--- config.mk ---
export PLATFORM = ihp-sg13g2
export DESIGN_NAME = seq_detector_param
export DESIGN_NICKNAME = d
export VERILOG_FILES = /design/src/rtl/seq_det_pkg.sv /design/src/rtl/seq_det_sat_cnt.sv /design/src/rtl/seq_detector_param.sv
export SDC_FILE = /design/constraint.sdc
export NUM_CORES = 1
export LEC_CHECK = 0
export ABC_AREA = 1
export BUFFER_PORTS_ARGS = -buffer_cell sg13g2_buf_4
export CORE_MARGIN = 24
export CORE_UTILIZATION = 45
export DETAILED_ROUTE_END_ITERATION = 8
export PLACE_DENSITY_LB_ADDON = 0.15
export SYNTH_ARGS = -nofsm -noshare
export SYNTH_HDL_FRONTEND = slang
export SYNTH_SLANG_ARGS = --single-unit
--- constraint.sdc ---
create_clock -name clk -period 1 [get_ports clk]
set_input_delay 0 -clock clk [delete_from_list [all_inputs] [get_ports clk]]
set_output_delay 0 -clock clk [all_outputs]
set_load 0.02 [all_outputs]
--- src/rtl/seq_det_pkg.sv ---
// rtl/seq_det_pkg.sv - shared types, defaults and length-mask helper for the sequence detector
package seq_det_pkg;

    typedef enum logic [0:0] {
        IDLE = 1'b0,
        RUN  = 1'b1
    } seq_det_state_t;

    localparam int DEFAULT_PAT_W = 8;

    // Widest pattern the mask helper can describe; callers truncate to their PAT_W.
    localparam int MAX_PAT_W = 64;

    // Ones in bits [len-1:0], zeros above: selects the live part of a pattern.
    function automatic logic [MAX_PAT_W-1:0] len_mask(input int unsigned len);
        logic [MAX_PAT_W-1:0] m;
        m = '0;
        for (int unsigned i = 0; i < MAX_PAT_W; i++) begin
            if (i < len) begin
                m[i] = 1'b1;
            end
        end
        return m;
    endfunction

endpackage

--- src/rtl/seq_det_sat_cnt.sv ---
// rtl/seq_det_sat_cnt.sv - saturating up-counter with synchronous clear
module seq_det_sat_cnt #(
    parameter int WIDTH = 8
) (
    input  logic             clk,
    input  logic             rstn,
    input  logic             inc,
    input  logic             clear,
    output logic [WIDTH-1:0] count
);

    logic [WIDTH-1:0] count_q;

    // Count increments, stopping at all-ones rather than wrapping.
    always_ff @(posedge clk or negedge rstn) begin
        if (!rstn) begin
            count_q <= '0;
        end else if (clear) begin
            count_q <= '0;
        end else if (inc && (count_q != '1)) begin
            count_q <= count_q + 1'b1;
        end
    end

    assign count = count_q;

endmodule

--- src/rtl/seq_detector_param.sv ---
// rtl/seq_detector_param.sv - runtime-programmable serial sequence detector; SEQ_DET_MATCH_CNT_EN adds match_cnt
module seq_detector_param
    import seq_det_pkg::*;
#(
    parameter int PAT_W = DEFAULT_PAT_W,
    parameter int LEN_W = $clog2(PAT_W + 1),
    parameter int CNT_W = 8
) (
    input  logic             clk,
    input  logic             rstn,
    input  logic             cfg_load,
    input  logic [PAT_W-1:0] cfg_pat,
    input  logic [LEN_W-1:0] cfg_len,
    input  logic             cfg_overlap,
    input  logic             din_valid,
    input  logic             din,
    output logic             armed,
    output logic             match,
    output logic             cfg_err
`ifdef SEQ_DET_MATCH_CNT_EN
    ,
    output logic [CNT_W-1:0] match_cnt
`endif
);

    seq_det_state_t   state_q;
    logic [PAT_W-1:0] pat_q;
    logic [LEN_W-1:0] len_q;
    logic             ovl_q;
    logic [PAT_W-1:0] hist_q;
    logic [LEN_W-1:0] fill_q;
    logic             match_q;
    logic             cfg_err_q;

    logic [PAT_W-1:0] hist_d;
    logic [LEN_W-1:0] fill_d;
    logic [PAT_W-1:0] mask;
    logic             len_ok;
    logic             hit;

    // Candidate shift/fill for the current bit and the hit decision on that candidate.
    always_comb begin
        hist_d = {hist_q[PAT_W-2:0], din};
        fill_d = (fill_q == LEN_W'(PAT_W)) ? fill_q : fill_q + 1'b1;
        mask   = PAT_W'(len_mask(32'(len_q)));
        len_ok = (cfg_len != '0) && (cfg_len <= LEN_W'(PAT_W));
        hit    = (state_q == RUN) && din_valid && !cfg_load &&
                 (fill_d >= len_q) && (((hist_d ^ pat_q) & mask) == '0);
    end

    // Control FSM plus pattern, history and fill registers; a load always wins over data.
    always_ff @(posedge clk or negedge rstn) begin
        if (!rstn) begin
            state_q   <= IDLE;
            pat_q     <= '0;
            len_q     <= '0;
            ovl_q     <= 1'b0;
            hist_q    <= '0;
            fill_q    <= '0;
            match_q   <= 1'b0;
            cfg_err_q <= 1'b0;
        end else begin
            match_q   <= 1'b0;
            cfg_err_q <= 1'b0;
            if (cfg_load) begin
                if (len_ok) begin
                    state_q <= RUN;
                    pat_q   <= cfg_pat;
                    len_q   <= cfg_len;
                    ovl_q   <= cfg_overlap;
                    hist_q  <= '0;
                    fill_q  <= '0;
                end else begin
                    cfg_err_q <= 1'b1;
                end
            end else if ((state_q == RUN) && din_valid) begin
                hist_q  <= hist_d;
                match_q <= hit;
                // Non-overlapping mode retires every bit that took part in the match.
                fill_q  <= (hit && !ovl_q) ? '0 : fill_d;
            end
        end
    end

    assign armed   = (state_q == RUN);
    assign match   = match_q;
    assign cfg_err = cfg_err_q;

`ifdef SEQ_DET_MATCH_CNT_EN
    seq_det_sat_cnt #(
        .WIDTH(CNT_W)
    ) u_match_cnt (
        .clk   (clk),
        .rstn  (rstn),
        .inc   (match_q),
        .clear (1'b0),
        .count (match_cnt)
    );
`endif

endmodule

--- ihp-sg13g2_excerpts/config.mk ---
# Excerpt of ihp-sg13g2/config.mk
# A value set with ?= is a default, which the design's own settings replace.
export DONT_USE_CELLS += \
sg13g2_lgcp_1 \
sg13g2_sighold \
sg13g2_slgcp_1 \
sg13g2_dfrbp_2
export IO_PLACER_V ?= Metal2
export IO_PLACER_H ?= Metal3
export CORE_MARGIN ?= 17.5
export PLACE_DENSITY ?= 0.65
export MIN_ROUTING_LAYER    ?= Metal2
export MAX_ROUTING_LAYER    ?= Metal5
--- ihp-sg13g2_excerpts/tech.lef ---
# Excerpt of ihp-sg13g2/lef/sg13g2_tech.lef
LAYER Metal1
  TYPE ROUTING ;
  DIRECTION HORIZONTAL ;
  PITCH 0.42 ;
  WIDTH 0.16 ;
END Metal1
LAYER Metal2
  TYPE ROUTING ;
  DIRECTION VERTICAL ;
  PITCH 0.48 ;
  WIDTH 0.20 ;
END Metal2
LAYER Metal3
  TYPE ROUTING ;
  DIRECTION HORIZONTAL ;
  PITCH 0.42 ;
  WIDTH 0.20 ;
END Metal3
LAYER Metal4
  TYPE ROUTING ;
  DIRECTION VERTICAL ;
  PITCH 0.48 ;
  WIDTH 0.20 ;
END Metal4
LAYER Metal5
  TYPE ROUTING ;
  DIRECTION HORIZONTAL ;
  PITCH 0.42 ;
  WIDTH 0.20 ;
END Metal5
# Excerpt of ihp-sg13g2/lef/sg13g2_stdcell.lef
SITE CoreSite
  CLASS CORE ;
  SIZE 0.48 BY 3.78 ;
END CoreSite
--- ihp-sg13g2_excerpts/setRC.tcl ---
# Excerpt of ihp-sg13g2/setRC.tcl
# kohm/um and pF/um, for estimates until the routed wires are extracted.
set_layer_rc -layer Metal2 -resistance 2.53519E-03 -capacitance 1.69121E-04
set_layer_rc -layer Metal3 -resistance 1.54329E-03 -capacitance 1.82832E-04
set_layer_rc -layer Metal4 -resistance 6.31424E-04 -capacitance 1.66454E-04
set_layer_rc -layer Metal5 -resistance 6.84051E-04 -capacitance 8.57431E-05
set_wire_rc -signal -resistance 2.07259E-03 -capacitance 1.73072E-04
set_wire_rc -clock -resistance 2.48603E-03 -capacitance 1.44812E-04
--- ihp-sg13g2_excerpts/cells.lib ---
/* Parts of the Liberty data used for synthesis and timing (excerpt, values as in the source).
   Cells: for some kinds of gate, the type with the most instances after synthesis (run 1). Some
   cells of the worst setup path after synthesis (run 1) are included. Some of that path's arcs have
   their delay table, with only the index points near the path's slews and loads. Of an arc's
   conditions, only those that set its delay on the path are kept. The other tables are samples, cut
   to their first index points. Everything else is left out. */
/* ihp-sg13g2/lib/sg13g2_stdcell_typ_1p20V_25C.lib */
library (sg13g2_stdcell_typ_1p20V_25C) {
  delay_model : table_lookup;
  capacitive_load_unit (1,pf);
  leakage_power_unit : "1pW";
  time_unit : "1ns";
  voltage_unit : "1V";
  nom_temperature : 25;
  nom_voltage : 1.2;
  operating_conditions (sg13g2_stdcell_typ_1p20V_25C) {
    process : 1;
    temperature : 25;
    voltage : 1.2;
  }
  lu_table_template (TIMING_DELAY_7x7ds1) {
    variable_1 : input_net_transition;
    variable_2 : total_output_net_capacitance;
  }
  power_lut_template (passive_POWER_7x1ds1) {
    variable_1 : input_transition_time;
  }
  cell (sg13g2_a21oi_1) {
    area : 9.072;
    pin (Y) {
      direction : "output";
      function : "!((A1*A2)+B1)";
      timing () {
        related_pin : "B1";
        timing_sense : negative_unate;
        timing_type : combinational;
        when : "(A1 * !A2)";
        cell_rise (TIMING_DELAY_7x7ds1) {
          index_1 ("0.0186, 0.0966, 0.174");
          index_2 ("0.001, 0.0234");
          values ( \
            "0.0442518, 0.177882", \
            "0.0714742, 0.213119", \
            "0.0880628, 0.246723" \
          );
        }
      }
    }
    pin (A1) {
      direction : "input";
      capacitance : 0.00301392;
      rise_capacitance : 0.00298592;
      fall_capacitance : 0.00304192;
    }
    pin (A2) {
      direction : "input";
      capacitance : 0.00304949;
      rise_capacitance : 0.00309582;
      fall_capacitance : 0.00300316;
    }
    pin (B1) {
      direction : "input";
      capacitance : 0.00287829;
      rise_capacitance : 0.0029488;
      fall_capacitance : 0.00280779;
    }
  }
  cell (sg13g2_dfrbpq_1) {
    area : 48.9888;
    cell_leakage_power : 510.516;
    pin (Q) {
      direction : "output";
      function : "IQ";
      timing () {
        related_pin : "CLK";
        timing_sense : non_unate;
        timing_type : rising_edge;
        cell_fall (TIMING_DELAY_7x7ds1) {
          index_1 ("0.0186, 0.0966");
          index_2 ("0.001, 0.0234, 0.039");
          values ( \
            "0.154285, 0.209118, 0.243731", \
            "0.191894, 0.246853, 0.281603" \
          );
        }
      }
    }
    pin (CLK) {
      direction : "input";
      capacitance : 0.00276968;
      rise_capacitance : 0.00296935;
      fall_capacitance : 0.00253673;
      internal_power () {
        rise_power (passive_POWER_7x1ds1) {
          index_1 ("0.0186, 0.0966, 0.174");
          values ( \
            "0.0110468, 0.0106605, 0.0106869" \
          );
        }
      }
    }
    pin (D) {
      direction : "input";
      capacitance : 0.00141962;
      rise_capacitance : 0.00140953;
      fall_capacitance : 0.00142972;
    }
    pin (RESET_B) {
      direction : "input";
      capacitance : 0.00508666;
      rise_capacitance : 0.00509659;
      fall_capacitance : 0.00507838;
    }
    ff (IQ,IQN) {
      clear : "RESET_B'";
      clocked_on : "CLK";
      next_state : "D";
    }
  }
  cell (sg13g2_nand2_1) {
    area : 7.2576;
    cell_leakage_power : 81.2456;
    pin (Y) {
      direction : "output";
      function : "!(A*B)";
      timing () {
        related_pin : "A";
        timing_sense : negative_unate;
        timing_type : combinational;
        cell_fall (TIMING_DELAY_7x7ds1) {
          index_1 ("0.0186, 0.0966, 0.174, 0.3294");
          index_2 ("0.001, 0.0234");
          values ( \
            "0.0301493, 0.124142", \
            "0.0529312, 0.165599", \
            "0.0657727, 0.201198", \
            "0.083334, 0.257155" \
          );
        }
      }
      timing () {
        related_pin : "B";
        timing_sense : negative_unate;
        timing_type : combinational;
        cell_rise (TIMING_DELAY_7x7ds1) {
          index_1 ("0.0186, 0.0966");
          index_2 ("0.001, 0.0234");
          values ( \
            "0.0264791, 0.090237", \
            "0.0522366, 0.133473" \
          );
        }
      }
    }
    pin (A) {
      direction : "input";
      capacitance : 0.00288593;
      rise_capacitance : 0.00292764;
      fall_capacitance : 0.00284422;
    }
    pin (B) {
      direction : "input";
      capacitance : 0.00297812;
      rise_capacitance : 0.00309603;
      fall_capacitance : 0.0028602;
    }
  }
  cell (sg13g2_nand2b_1) {
    area : 9.072;
    pin (Y) {
      direction : "output";
      function : "!(!A_N*B)";
      timing () {
        related_pin : "B";
        timing_sense : negative_unate;
        timing_type : combinational;
        cell_fall (TIMING_DELAY_7x7ds1) {
          index_1 ("0.0186, 0.0966, 0.174");
          index_2 ("0.001, 0.0234");
          values ( \
            "0.0378554, 0.132506", \
            "0.0611691, 0.167966", \
            "0.0754259, 0.198831" \
          );
        }
      }
    }
    pin (A_N) {
      direction : "input";
      capacitance : 0.00224218;
      rise_capacitance : 0.0022721;
      fall_capacitance : 0.00221226;
    }
    pin (B) {
      direction : "input";
      capacitance : 0.00302537;
      rise_capacitance : 0.00314371;
      fall_capacitance : 0.00290704;
    }
  }
  cell (sg13g2_nor2_1) {
    area : 7.2576;
    cell_leakage_power : 82.9235;
    pin (Y) {
      direction : "output";
      function : "!(A+B)";
    }
    pin (A) {
      direction : "input";
      capacitance : 0.00304068;
      rise_capacitance : 0.00301218;
      fall_capacitance : 0.00306918;
    }
    pin (B) {
      direction : "input";
      capacitance : 0.00291906;
      rise_capacitance : 0.00299277;
      fall_capacitance : 0.00284534;
    }
  }
  cell (sg13g2_nor2_2) {
    area : 10.8864;
    pin (Y) {
      direction : "output";
      function : "!(A+B)";
      timing () {
        related_pin : "B";
        timing_sense : negative_unate;
        timing_type : combinational;
        cell_rise (TIMING_DELAY_7x7ds1) {
          index_1 ("0.0186, 0.0966");
          index_2 ("0.001, 0.0234");
          values ( \
            "0.0310609, 0.0993172", \
            "0.0515849, 0.133242" \
          );
        }
      }
    }
    pin (A) {
      direction : "input";
      capacitance : 0.00580332;
      rise_capacitance : 0.0057576;
      fall_capacitance : 0.00584904;
    }
    pin (B) {
      direction : "input";
      capacitance : 0.00560432;
      rise_capacitance : 0.00575112;
      fall_capacitance : 0.00545751;
    }
  }
}
# [Yosys cells after proc, flatten, opt, wreduce, memory -nomap -nowiden]
# Index checks and enable logic that the tools add are counted.
# W data, S select, Z words.
[word_totals] ff_bits=27 latch_bits=0 ramBits=0 rom_bits=0 in_bits=18 output_inout_bits=3 mem_count=0
[classes] addsub=1 multipliers=0 div=0 order_cmp=10 eq_ne=2 shift=0 n_mux=20 bitwise_logic=2 reduce_logical=13
[op_table] cell="$mux W7" count=3
[op_table] cell="$mux W4" count=5
[op_table] cell="$lt A3 B4 Y1 const A" count=4
[op_table] cell="$mux W1" count=12
[op_table] cell="$and A8 B8 Y8" count=1
[op_table] cell="$logic_not A8 Y1" count=1
[op_table] cell="$lt A1 B4 Y1 const A" count=2
[op_table] cell="$lt A2 B4 Y1 const A" count=2
[op_table] cell="$xor A8 B8 Y8" count=1
[op_table] cell="$logic_and A1 B1 Y1" count=6
[op_table] cell="$add A4 B1 Y4 const B" count=1
[op_table] cell="$eq A4 B4 Y1 const B" count=1
[op_table] cell="$ge A4 B4 Y1" count=1
[op_table] cell="$le A4 B4 Y1 const B" count=1
[op_table] cell="$reduce_and A2 Y1" count=2
[op_table] cell="$reduce_bool A4 Y1" count=1
[op_table] cell="$logic_not A1 Y1" count=2
[op_table] cell="$ne A2 B1 Y1 const B" count=1
[op_table] cell="$reduce_bool A2 Y1" count=1

# [Longest topological paths before layout]
# Gate-level depths: netlist (run 1).
[logic_depth] depth_word=9 ltp_mapped=10

# [Least setup slack after synthesis (run 1)]
# No wires, ideal clock.
[synth_timing] path_type="register to register" start="reg len_q[2]" end="reg fill_q[0]" setup_ps=120 arrival_ps=843 t_required_ps=880 path_slack_ps=36 stages_incl_launch_ff=11 path_buffers=0 synth_period_minus_slack_ps=964 cell_sequence="dfrbpq_1 > nor2_1 > nand2_1 > nand2_1 > nand2b_1 > a21oi_1 > nand2_1 > nor2_2 > nand3_1 > nand3_1 > nand2_1"
[synth_between] elab_chain_len=9
[synth_rtl] element="from (decl)" line="seq_detector_param.sv:28" source="logic [LEN_W-1:0] len_q;"
[synth_rtl] element="from (signal assigned)" line="seq_detector_param.sv:69" source="len_q <= cfg_len;"
[synth_rtl] element="$lt A1 B4 Y1 (tied with other cells)" line="seq_det_pkg.sv:19" source="if (i < len) begin"
[synth_rtl] element="$mux W1" line="seq_det_pkg.sv:19"
[synth_rtl] element="$and A8 B8 Y8" line="seq_detector_param.sv:48" source="(fill_d >= len_q) && (((hist_d ^ pat_q) & mask) == '0);"
[synth_rtl] element="$logic_not A8 Y1" line="seq_detector_param.sv:48"
[synth_rtl] element="$logic_and A1 B1 Y1 *" line="seq_detector_param.sv:48"
[synth_rtl] element="$logic_and A1 B1 Y1 *" line="seq_detector_param.sv:80" source="fill_q <= (hit && !ovl_q) ? '0 : fill_d;"
[synth_rtl] element="$mux W4 *" line="seq_detector_param.sv:80"
[synth_rtl] element="$mux W4 *" line="seq_detector_param.sv:76" source="end else if ((state_q == RUN) && din_valid) begin"
[synth_rtl] element="$mux W4 *" line="seq_detector_param.sv:65" source="if (cfg_load) begin"
[synth_rtl] element="to (signal assigned)" line="seq_detector_param.sv:80"
[synth_rtl] element="to (decl)" line="seq_detector_param.sv:31" source="logic [LEN_W-1:0] fill_q;"
# Mark *: on every way between the ends. The rest lies on a longest branch, timed or not. The select of a mux whose other input is x is not followed.
# A chain may end at the register's enable or synchronous reset.

# [Worst setup path in the final report (run 1)]
[layout_timing] start="reg len_q[1]" end="reg fill_q[0]"
# Same word-level chain as after synthesis.

# [Use of the excerpt's cells after synthesis (run 1)]
[synth_cells_by_type] lib_cell="nand2_1" count=28 area_um2=203.2
[synth_cells_by_type] lib_cell="dfrbpq_1" count=27 area_um2=1322.7
[synth_cells_by_type] lib_cell="nor2_1" count=16 area_um2=116.1
[synth_cells_by_type] lib_cell="a21oi_1" count=7 area_um2=63.5
[synth_cells_by_type] lib_cell="nand2b_1" count=3 area_um2=27.2
[synth_cells_by_type] lib_cell="nor2_2" count=1 area_um2=10.9
[synth_cells_by_type] lib_cell="types not in the excerpt (17)" count=67 area_um2=783.8
[synth_cells_by_type] lib_cell="all cells" count=149 area_um2=2527.4

# [Worst setup path after synthesis (run 1), arc by arc]
# No wires, ideal clock.
[synth_path_start] path_type="register to register" launch_clock_arrival_ns=0.0000
[synth_arcs] lib_cell="dfrbpq_1" pins="CLK -> Q" edges="rise -> fall" input_slew_ns=0.0000 load_pF=0.0118 cell_delay_ns=0.1719
[synth_arcs] lib_cell="nor2_1" pins="A -> Y" edges="fall -> rise" input_slew_ns=0.0456 load_pF=0.0123 cell_delay_ns=0.1177
[synth_arcs] lib_cell="nand2_1" pins="A -> Y" edges="rise -> fall" input_slew_ns=0.1214 load_pF=0.0029 cell_delay_ns=0.0670
[synth_arcs] lib_cell="nand2_1" pins="B -> Y" edges="fall -> rise" input_slew_ns=0.0477 load_pF=0.0031 cell_delay_ns=0.0428
[synth_arcs] lib_cell="nand2b_1" pins="B -> Y" edges="rise -> fall" input_slew_ns=0.0321 load_pF=0.0028 cell_delay_ns=0.0497
[synth_arcs] lib_cell="a21oi_1" pins="B1 -> Y" edges="fall -> rise" input_slew_ns=0.0342 load_pF=0.0029 cell_delay_ns=0.0613
[synth_arcs] lib_cell="nand2_1" pins="A -> Y" edges="rise -> fall" input_slew_ns=0.0539 load_pF=0.0055 cell_delay_ns=0.0608
[synth_arcs] lib_cell="nor2_2" pins="B -> Y" edges="fall -> rise" input_slew_ns=0.0492 load_pF=0.0055 cell_delay_ns=0.0538
[synth_arcs] lib_cell="nand3_1" pins="A -> Y" edges="rise -> fall" input_slew_ns=0.0460 load_pF=0.0114 cell_delay_ns=0.1179
[synth_arcs] lib_cell="nand3_1" pins="A -> Y" edges="fall -> rise" input_slew_ns=0.1190 load_pF=0.0029 cell_delay_ns=0.0604
[synth_arcs] lib_cell="nand2_1" pins="A -> Y" edges="rise -> fall" input_slew_ns=0.0462 load_pF=0.0014 cell_delay_ns=0.0401
[synth_capture] arrival_ns=0.8435 t_required_ns=0.8798 path_slack_ns=0.0364

==> results of run 1 <==
==> critical path, delay by kind of cell, from the launching register on <==
kind | cells | cell delay (ps)
buffers and inverters | 1 | 80
flip-flops | 1 | 210
AO/OA/AOI/OAI | 1 | 70
AND/OR/NAND/NOR | 9 | 620
==> power breakdown <==
part           switching (mW)  internal [mW]  total, mW
Sequential             0.0713           1.62       1.69
Combinational           0.239          0.285      0.524
Clock                   0.231          0.188      0.419
Total                   0.542           2.09       2.63
==> synth_stat cells <==
library cell   n
nor3_2         4
a21oi_1        7
inv_2          1
buf_8          2
xnor2_1        5
nand3_1       12
nand2_2        2
and2_1         1
inv_4          2
o21ai_1        6
mux2_1         9
inv_1         11
nand3b_1       1
buf_2          1
a22oi_1        1
a21o_1         3
nor2_1        16
nand2_1       28
nor2_2         1
dfrbpq_1      27
nor2b_1        1
nand2b_1       3
xor2_1         5
==> layout make-up <==
cell class                 count  area [um2]  area share (%)
timing repair buffer          73         851            24.6
multi-input combinational    105        1100            31.7
sequential                    27        1330            38.5
inverter                      14        99.8            2.88
clock buffer                   5        72.6            2.10
clock inverter                 1        5.44           0.157
==> layer usage <==
layer   vias to the layer above  track usage, %
Metal5                        -               0
Metal4                        0               0
Metal3                       27            6.29
Metal2                      548            13.3
Metal1                      658               -
==> logic make-up after synthesis <==
| family | count (synthesis) |
|---|---|
| buf+inv | 17 |
| flops | 27 |
| simple gates | 69 |
| mux | 9 |
| xor+xnor | 10 |
| compound gates | 17 |
==> sequential cells by signal, summed over array words and instances (netlist names) <==
signal / flops
cfg_err: 1
len_q: 4
match: 1
ovl_q: 1
hist_q: 7
armed: 1
fill_q: 4
pat_q: 8
==> metrics by stage <==
| step | hold WS [ps] | instances | setup slack (ps) | utilization, % | cell area, um2 |
|---|---|---|---|---|---|
| final | 50.7 | 225 | -96.7 | 64.3 | 3460 |
| after floorplan | 97.0 | 149 | 36.4 | - | 2530 |
| after CTS | 0.543 | 220 | -95.3 | 62.6 | 3360 |
| after global routing | 45.6 | 225 | -173 | 64.3 | 3460 |
| after global placement | 180 | 197 | -35.9 | 55.7 | 2990 |
| after detailed placement | 183 | 197 | -123 | 55.7 | 2990 |
==> path summary, 6_finish.rpt <==
path / slack, ps / endpoint / start
setup / recovery: -100 / fill_q[0] / len_q[1]
hold / removal: 50 / hist_q[4] / cfg_load
hold reg to reg: 300 / ovl_q / ovl_q
max in group asynchronous: 330 / len_q[0] / rstn
min in group asynchronous: 370 / hist_q[4] / rstn
setup reg to reg: -100 / fill_q[0] / len_q[1]
==> timing repair <==
action                                  CTS  global route
hold endpoints to repair                 15             2
pin swaps                                 4            10
setup buffers                             2             4
hold buffers                             15             1
endpoints found under the setup margin    5            10
resized for setup                        12            12
==> placed cells by master, fill, tap and decap left out, types with 4 or more instances in the layout <==
cell type | Yosys | layout
xnor2_1 | 5 | 5
mux2_1 | 9 | 9
o21ai_1 | 6 | 6
xor2_1 | 5 | 5
nor2_1 | 16 | 13
nor2_2 | 1 | 4
buf_4 | 0 | 26
nand2_1 | 28 | 22
inv_4 | 2 | 4
nor3_2 | 4 | 4
a21oi_1 | 7 | 6
buf_2 | 1 | 4
dfrbpq_1 | 27 | 21
dlygate4sd3_1 | 0 | 16
inv_1 | 11 | 10
nand2_2 | 2 | 8
nand3_1 | 12 | 12
dfrbpq_2 | 0 | 6
buf_1 | 0 | 31
==> metrics.yaml, run 1 <==
final_layout:
  fin_nets: 244
  fillCellCount: 277
  drive_gt1_share_pct: 26.2
  area_growth_pct: 36.9
  insertedDiodeCount: 0
sta:
  setup_violations: 4
  grt_setup_unrepaired: "true"
  worst_pin_slew_ps: 243
  maxSlewViolCount: 0
  drv_fanout: 0
  period_needed_ps: 1100
  min_period_over_period_pct: 110
  layout_setup_ws_ps: -96.7
  skew_ps: 4.15
  tns_ps: -356
  fmax_ghz: 0.912
  hold_viol: 0
  maxSlewHeadroom_pct: 90.3
yosys:
  postSynthCellCount: 149
  synth_area_per_cell_um2: 17.0
  synth_comb_area_leader: "simple AND/OR/NAND/NOR gates"
  synth-xor-area-share_pct: 5.74
  synth.distinct_cells: 23
  ys_seq_area_share_pct: 52.3
  yosys.area.top_type: "dfrbpq_1"
  synthMuxAreaShare_pct: 6.46
  synthTopCellsByArea: "dfrbpq_1 52%, nand2_1 8.0%, mux2_1 6.5%"
  synth_simple_gate_area_share_pct: 23.1
  yosysTopAreaCellShare_pct: 52.3
  syn_area_um2: 2530
  synth_compound_area_share_pct: 6.60
  synth_nets: 167
  ys_ff_latch: 27
  ys_warn_count: 1
clocking:
  cts.clk_slew.worst_paths_ps: 50
  cts-root-buf: "buf_4"
  cts_buffers: 5
  cts_htree_levels: 2
  cts_max_path_buffers: 2
  tritoncts: "built"
  clock_latency_ps: 200
  numClockSinks: 27
floorplan:
  io_pins: 21
  die_area_um2: 15100
  rows: 19
  die_w_um: 123
  die_h_um: 123
  initial_core_util_pct: 47.0
  coreArea_um2: 5380
  n_tap_cell: 0
detailed_routing:
  wl_per_cell_um: 21.7
  wl_um: 4890
  wl_metal3_um: 1710
  viasPerCell: 5.48
  dr.pass1.iters: 4
  route.detailed.drc: 0
  route.top_layer_used: "Metal4"
  postRouteAntennaNets: 0
  drt-metal2-wl_um: 3020
  dr_total_vias: 1233
  first_iter_violations: 88
  metal4WireLength_um: 155
place:
  hpwl_um: 3570
  port_buffers: 20
  place.gp.congestion: 0.465
worst_setup_path:
  worst-setup-path-type: "flop to flop"
  critPathRequiredTime_ps: 1080
  crit_top_cell: "nand2_2"
  cp_max_fo: 4
  ff2ff_path_depth: 11
  crit_path_cell_trace: "buf_8 > nand2_2 > nand2_2 > nand2_2 > nand2b_1 > a21oi_2 > nand2_2 > nor2_2 > nand3_1 > nand3_1 > nand2_1"
  slowest_delay_ps: 210
  crit_path_top_delay_cell: "dfrbpq_2"
  crit_path_end_kind: "flop"
  crit_arrival_ps: 1180
  cp-start-kind: "flop"
power_and_ir_drop:
  p_leak_nw: 143
  power_density_nw_per_um2: 761
  peakVddDrop_v: 0.00861
  total_power_mw: 2.63
run:
  max_cap_violations: 0
grt:
  grt-ovfl-total: 0
  grt_max_degree: 9
  grt_pass1_vias: 1291
  antenna_found_initial: 0
  grt_pass1_wl_um: 8050
  grt.total_usage_pct: 4.68
hold_path:
  holdPathStages: 3
  hold_class: "input pin to flop"
status:
  status: "finished, violations left"
  violations: "setup timing"
Note: power is estimated with default switching activity, not from simulation.
==> inputs of run 2 (changes only) <==
SKIP_CTS_REPAIR_TIMING = 1   (was unset)
==> run 2 against run 1 <==
Effect of this change:
- the run still ends with setup timing unresolved
- routed wire length fell by 2.0%
- global-route usage fell by 0.32 points
- sequential share of layout area increased by 0.68 points
- combinational power down 6.3%
- critical path type unchanged
- hold slack got worse by 2.2 ps
- largest power group unchanged
- first-iteration DRC count down 39%
==> metrics.yaml, run 2 (same netlist as run 1, synthesis figures left out) <==
status:
  status: "finished, violations left"
  violations: "setup timing"
worst_setup_path:
  crit_path_top_delay_cell: "dfrbpq_2"
  slowest_delay_ps: 200
  critPathRequiredTime_ps: 1080
  path_buf_inv: 1
  critPathLaunch: "len_q[1]"
  worst-setup-path-type: "flop to flop"
  crit_path_cell_trace: "buf_2 > nand2_2 > nand2_2 > nand2_1 > nand2b_1 > a21oi_2 > nand2_2 > nor2_2 > nand3_1 > nand3_1 > nand2_1"
  crit_arrival_ps: 1170
  crit_path_end_kind: "flop"
  crit_family: "simple AND/OR/NAND/NOR gates"
  reg2reg_from: "len_q[1]"
  cp-start-kind: "flop"
  cp_max_fo: 4
  crit_top_cell: "nand2_2"
floorplan:
  die_area_um2: 15100
  initial_core_util_pct: 47.0
  die_w_um: 123
  die_h_um: 123
  rows: 19
  io_pins: 21
  n_tap_cell: 0
  coreArea_um2: 5380
sta:
  min_period_over_period_pct: 109
  drv_fanout: 0
  skew_ps: 3.90
  fmax_ghz: 0.921
  period_needed_ps: 1090
  tns_ps: -301
  grt_setup_unrepaired: "true"
  setup_violations: 4
  maxSlewViolCount: 0
  fin_worst_hold_slack_ps: 48.5
  maxSlewHeadroom_pct: 90.5
  worst_pin_slew_ps: 239
  layout_setup_ws_ps: -85.3
  hold_viol: 0
detailed_routing:
  wl_um: 4790
  wl_per_cell_um: 21.8
  viasPerCell: 5.45
  route.detailed.drc: 0
  first_iter_violations: 54
  dr_total_vias: 1199
  postRouteAntennaNets: 0
  dr.pass1.iters: 4
place:
  place_area_um2: 2990
  hpwl_um: 3570
  place_ws_ps: -123
  port_buffers: 20
  post-place-cells: 197
  place.gp.congestion: 0.465
final_layout:
  seqCellArea_um2: 1330
  fillCellCount: 278
  final_common_cell: "buf_1"
  finalNonFillerCells: 220
  area_growth_pct: 34.2
  top_regs: "pat_q: 8 flops, hist_q: 7 flops"
  largest_register_ffs: 8
  drive_gt1_share_pct: 25.0
  top_register: "pat_q"
  multi_input_area_um2: 1090
  insertedDiodeCount: 0
  fin_nets: 239
  fin_util_pct: 63.1
  layout_common_cells: "26 x buf_1, 25 x buf_4, 23 x nand2_1, 23 x dfrbpq_1, 16 x dlygate4sd3_1"
  fin_area_um2: 3390
grt:
  grt_pass1_wl_um: 7490
  grt_max_degree: 9
  antenna_found_initial: 0
  grt-ovfl-total: 0
  grt.total_usage_pct: 4.36
  grt_pass1_vias: 1209
clocking:
  cts_htree_levels: 2
  cts_max_path_buffers: 2
  tritoncts: "built"
  cts_buffers: 5
  cts.clk_slew.worst_paths_ps: 50
  numClockSinks: 27
  clock_latency_ps: 200
  cts-root-buf: "buf_4"
hold_path:
  hp-start: "cfg_load"
  hold_class: "input pin to flop"
power_and_ir_drop:
  total_power_mw: 2.60
  pwr-share-comb_pct: 18.9
  p_sw_mw: 0.530
  pwr-share-seq_pct: 64.8
  p_leak_nw: 147
  power_density_nw_per_um2: 766
  switching_share_pct: 20.4
  p_int_mw: 2.07
  clockPowerShare_pct: 16.3
  peakVddDrop_v: 0.00654
run:
  max_cap_violations: 0
[run 2: changes by cell type in the layout (fill, tap and decap cells not counted), moves of 2 or more]
cell and delta:
dfrbpq_1 +2, buf_1 -5, buf_2 +2, dfrbpq_2 -2
[run 2: final cells by class]
| cell class | instances | share of cell area, % |
|---|---|---|
| clock inverters | 1 | 0.161 |
| clock buffers | 5 | 2.14 |
| multi-input cells | 105 | 32.3 |
| inverters | 14 | 2.78 |
| repair buffers | 68 | 23.4 |
| flip-flops and latches | 27 | 39.2 |
[run 2: worst register-to-register path: stages (launching register included)]
cell and delay, ps:
dfrbpq_2 200, buf_2 80, nand2_2 40, nand2_2 50, nand2_1 40, nand2b_1 70, a21oi_2 70, nand2_2 50
nor2_2 70, nand3_1 160, nand3_1 70, nand2_1 60
[run 2: power by group through the flow]
stage                     clock [mW]  sequential, mW  combinational (mW)
after global routing           0.479            1.70               0.547
after floorplan                    0            1.68               0.264
after global placement             0            1.69               0.428
final                          0.422            1.68               0.491
after detailed placement           0            1.69               0.430
after CTS                      0.435            1.67               0.433
[run 2: per-layer routing]
metal	vias up	wire length (um)	global-route usage, %
Metal1	645	-	-
Metal2	536	3010	12.1
Metal3	18	1720	6.06
Metal4	0	55	0
Metal5	-	0	0
[run 2: final timing paths]
| check | end | depth (start not counted) | slack [ps] |
|---|---|---|---|
| setup / recovery | fill_q[0] | 11 | -90 |
| hold / removal | hist_q[4] | 3 | 50 |
| setup reg to reg | fill_q[0] | 11 | -90 |
| hold reg to reg | ovl_q | 2 | 300 |
| max in group asynchronous | fill_q[3] | 3 | 330 |
| min in group asynchronous | hist_q[4] | 2 | 370 |
==> inputs of run 3 (changes only) <==
PLACE_DENSITY_LB_ADDON = 0.08   (was 0.15)
==> run 3 against run 2 <==
Effect of this change:
- the run still ends with setup timing unresolved
- sequential share of layout area increased by 0.24 points
- register-to-register slack got worse by 70 ps
- clock-buffer cell count unchanged
- largest power group unchanged
- hold slack got worse by 39 ps
- largest cell class unchanged
- die area unchanged
- sequential cell count unchanged
- global-route usage decreased by 0.066 points
- non-clock buffer count decreased by 2
==> metrics.yaml, run 3 (same netlist as run 1, synthesis figures left out) <==
floorplan:
  initial_core_util_pct: 47.0
  rows: 19
  io_pins: 21
  die_w_um: 123
  die_area_um2: 15100
  coreArea_um2: 5380
  n_tap_cell: 0
  die_h_um: 123
sta:
  period_needed_ps: 1150
  grt_setup_unrepaired: "true"
  fmax_ghz: 0.869
  fin_worst_hold_slack_ps: 9.96
  min_period_over_period_pct: 115
  worst_pin_slew_ps: 233
  setup_violations: 4
  maxSlewViolCount: 0
  skew_ps: 3.72
  hold_viol: 0
  maxSlewHeadroom_pct: 90.7
  layout_setup_ws_ps: -151
  drv_fanout: 0
power_and_ir_drop:
  switching_share_pct: 20.1
  p_leak_nw: 146
  peakVddDrop_v: 0.00755
  p_int_mw: 2.06
  clockPowerShare_pct: 15.8
  p_sw_mw: 0.518
  pwr-share-seq_pct: 65.3
  pwr-share-comb_pct: 18.9
  power_density_nw_per_um2: 765
grt:
  grt_pass1_wl_um: 7300
  grt_max_degree: 9
  grt.total_usage_pct: 4.29
  grt_pass1_vias: 1167
  antenna_found_initial: 0
  grt-ovfl-total: 0
run:
  max_cap_violations: 0
clocking:
  cts-root-buf: "buf_4"
  tritoncts: "built"
  cts.clk_slew.worst_paths_ps: 50
  cts_htree_levels: 2
  numClockSinks: 27
  clock_latency_ps: 190
  cts_max_path_buffers: 2
  cts_buffers: 5
worst_setup_path:
  cp_max_fo: 4
  crit_arrival_ps: 1230
  crit_path_end_kind: "flop"
  critPathRequiredTime_ps: 1080
  cp-start-kind: "flop"
  worst-setup-path-type: "flop to flop"
final_layout:
  multi_input_area_um2: 1100
  insertedDiodeCount: 0
  seqCellArea_um2: 1330
  fin_nets: 237
  final_common_cell: "buf_1"
  area_growth_pct: 33.5
  largest_register_ffs: 8
  fillCellCount: 292
  layout_common_cells: "27 x buf_1, 26 x buf_4, 22 x nand2_1, 22 x dfrbpq_1, 15 x dlygate4sd3_1"
  drive_gt1_share_pct: 25.2
  top_regs: "pat_q: 8 flops, hist_q: 7 flops"
  top_register: "pat_q"
place:
  hpwl_um: 3650
  place_ws_ps: -105
  port_buffers: 20
  place.gp.congestion: 0.470
detailed_routing:
  dr.pass1.iters: 4
  dr_total_vias: 1163
  viasPerCell: 5.33
  route.detailed.drc: 0
  wl_per_cell_um: 21.6
  wl_um: 4700
  postRouteAntennaNets: 0
  first_iter_violations: 62
hold_path:
  hold_class: "input pin to flop"
status:
  violations: "setup timing"
  status: "finished, violations left"
-- run 3: changes by cell type in the layout (fill, tap and decap cells not counted) --
cell,previous run,this run
nand2_1,23,22
dfrbpq_1,23,22
buf_4,25,26
buf_1,26,27
dlygate4sd3_1,16,15
buf_2,6,3
nand2_2,7,8
dfrbpq_2,4,5
-- run 3: path summary, 6_finish.rpt --
path                            start   endpoint  slack, ps  cells after the start
max                          len_q[1]  fill_q[0]       -150                     12
min                        cfg_pat[1]   pat_q[1]         10                      2
max reg2reg                  len_q[1]  fill_q[0]       -150                     12
min reg2reg                     armed      armed        300                      1
max in group asynchronous        rstn  fill_q[3]        330                      3
min in group asynchronous        rstn  hist_q[4]        370                      2
-- run 3: area by class of cell --
class                   count  share of cell area (%)
inverters                  14                    2.80
clock inverters             1                   0.161
clock buffers               5                    2.15
multi-input cells         105                    32.5
repair buffers             66                    22.9
flip-flops and latches     27                    39.5
-- run 3: through the flow --
step	power [mW]	area [um2]	util (%)	setup TNS [ps]	cells
final	2.58	3370	62.8	-463	218
after global routing	2.71	3370	62.8	-819	218
after CTS	2.52	3050	56.6	-425	199
after detailed placement	2.12	2970	55.2	-354	193
after global placement	2.11	2970	55.2	-132	193
after floorplan	1.94	2530	-	0	149
-- run 3: routing by layer --
metal / vias up / global-route usage [%] / routed length (um)
Metal4: 0 / 0 / 55
Metal3: 6 / 6.11 / 1780
Metal1: 649 / - / -
Metal2: 508 / 11.8 / 2860
Metal5: - / 0 / 0
-- run 3: critical path, cell delays in order (launching register included) --
cell      delay, ps
dfrbpq_2        190
buf_2            80
nand2_2          40
nand2_1          50
nand2_1          40
nand2b_1         70
a21oi_2          80
nand2_2          60
nor2_2           60
nand3_1         170
buf_1           110
nand3_1          40
nand2_1          50
-- run 3: power by group through the flow --
| stage | sequential (mW) | clock [mW] | combinational [mW] |
|---|---|---|---|
| 2_1_floorplan | 1.68 | 0 | 0.264 |
| 3_3_place_gp | 1.69 | 0 | 0.419 |
| 3_5_place_dp | 1.69 | 0 | 0.424 |
| 4_1_cts | 1.67 | 0.423 | 0.428 |
| 5_1_grt | 1.70 | 0.468 | 0.542 |
| 6_report | 1.69 | 0.407 | 0.489 |
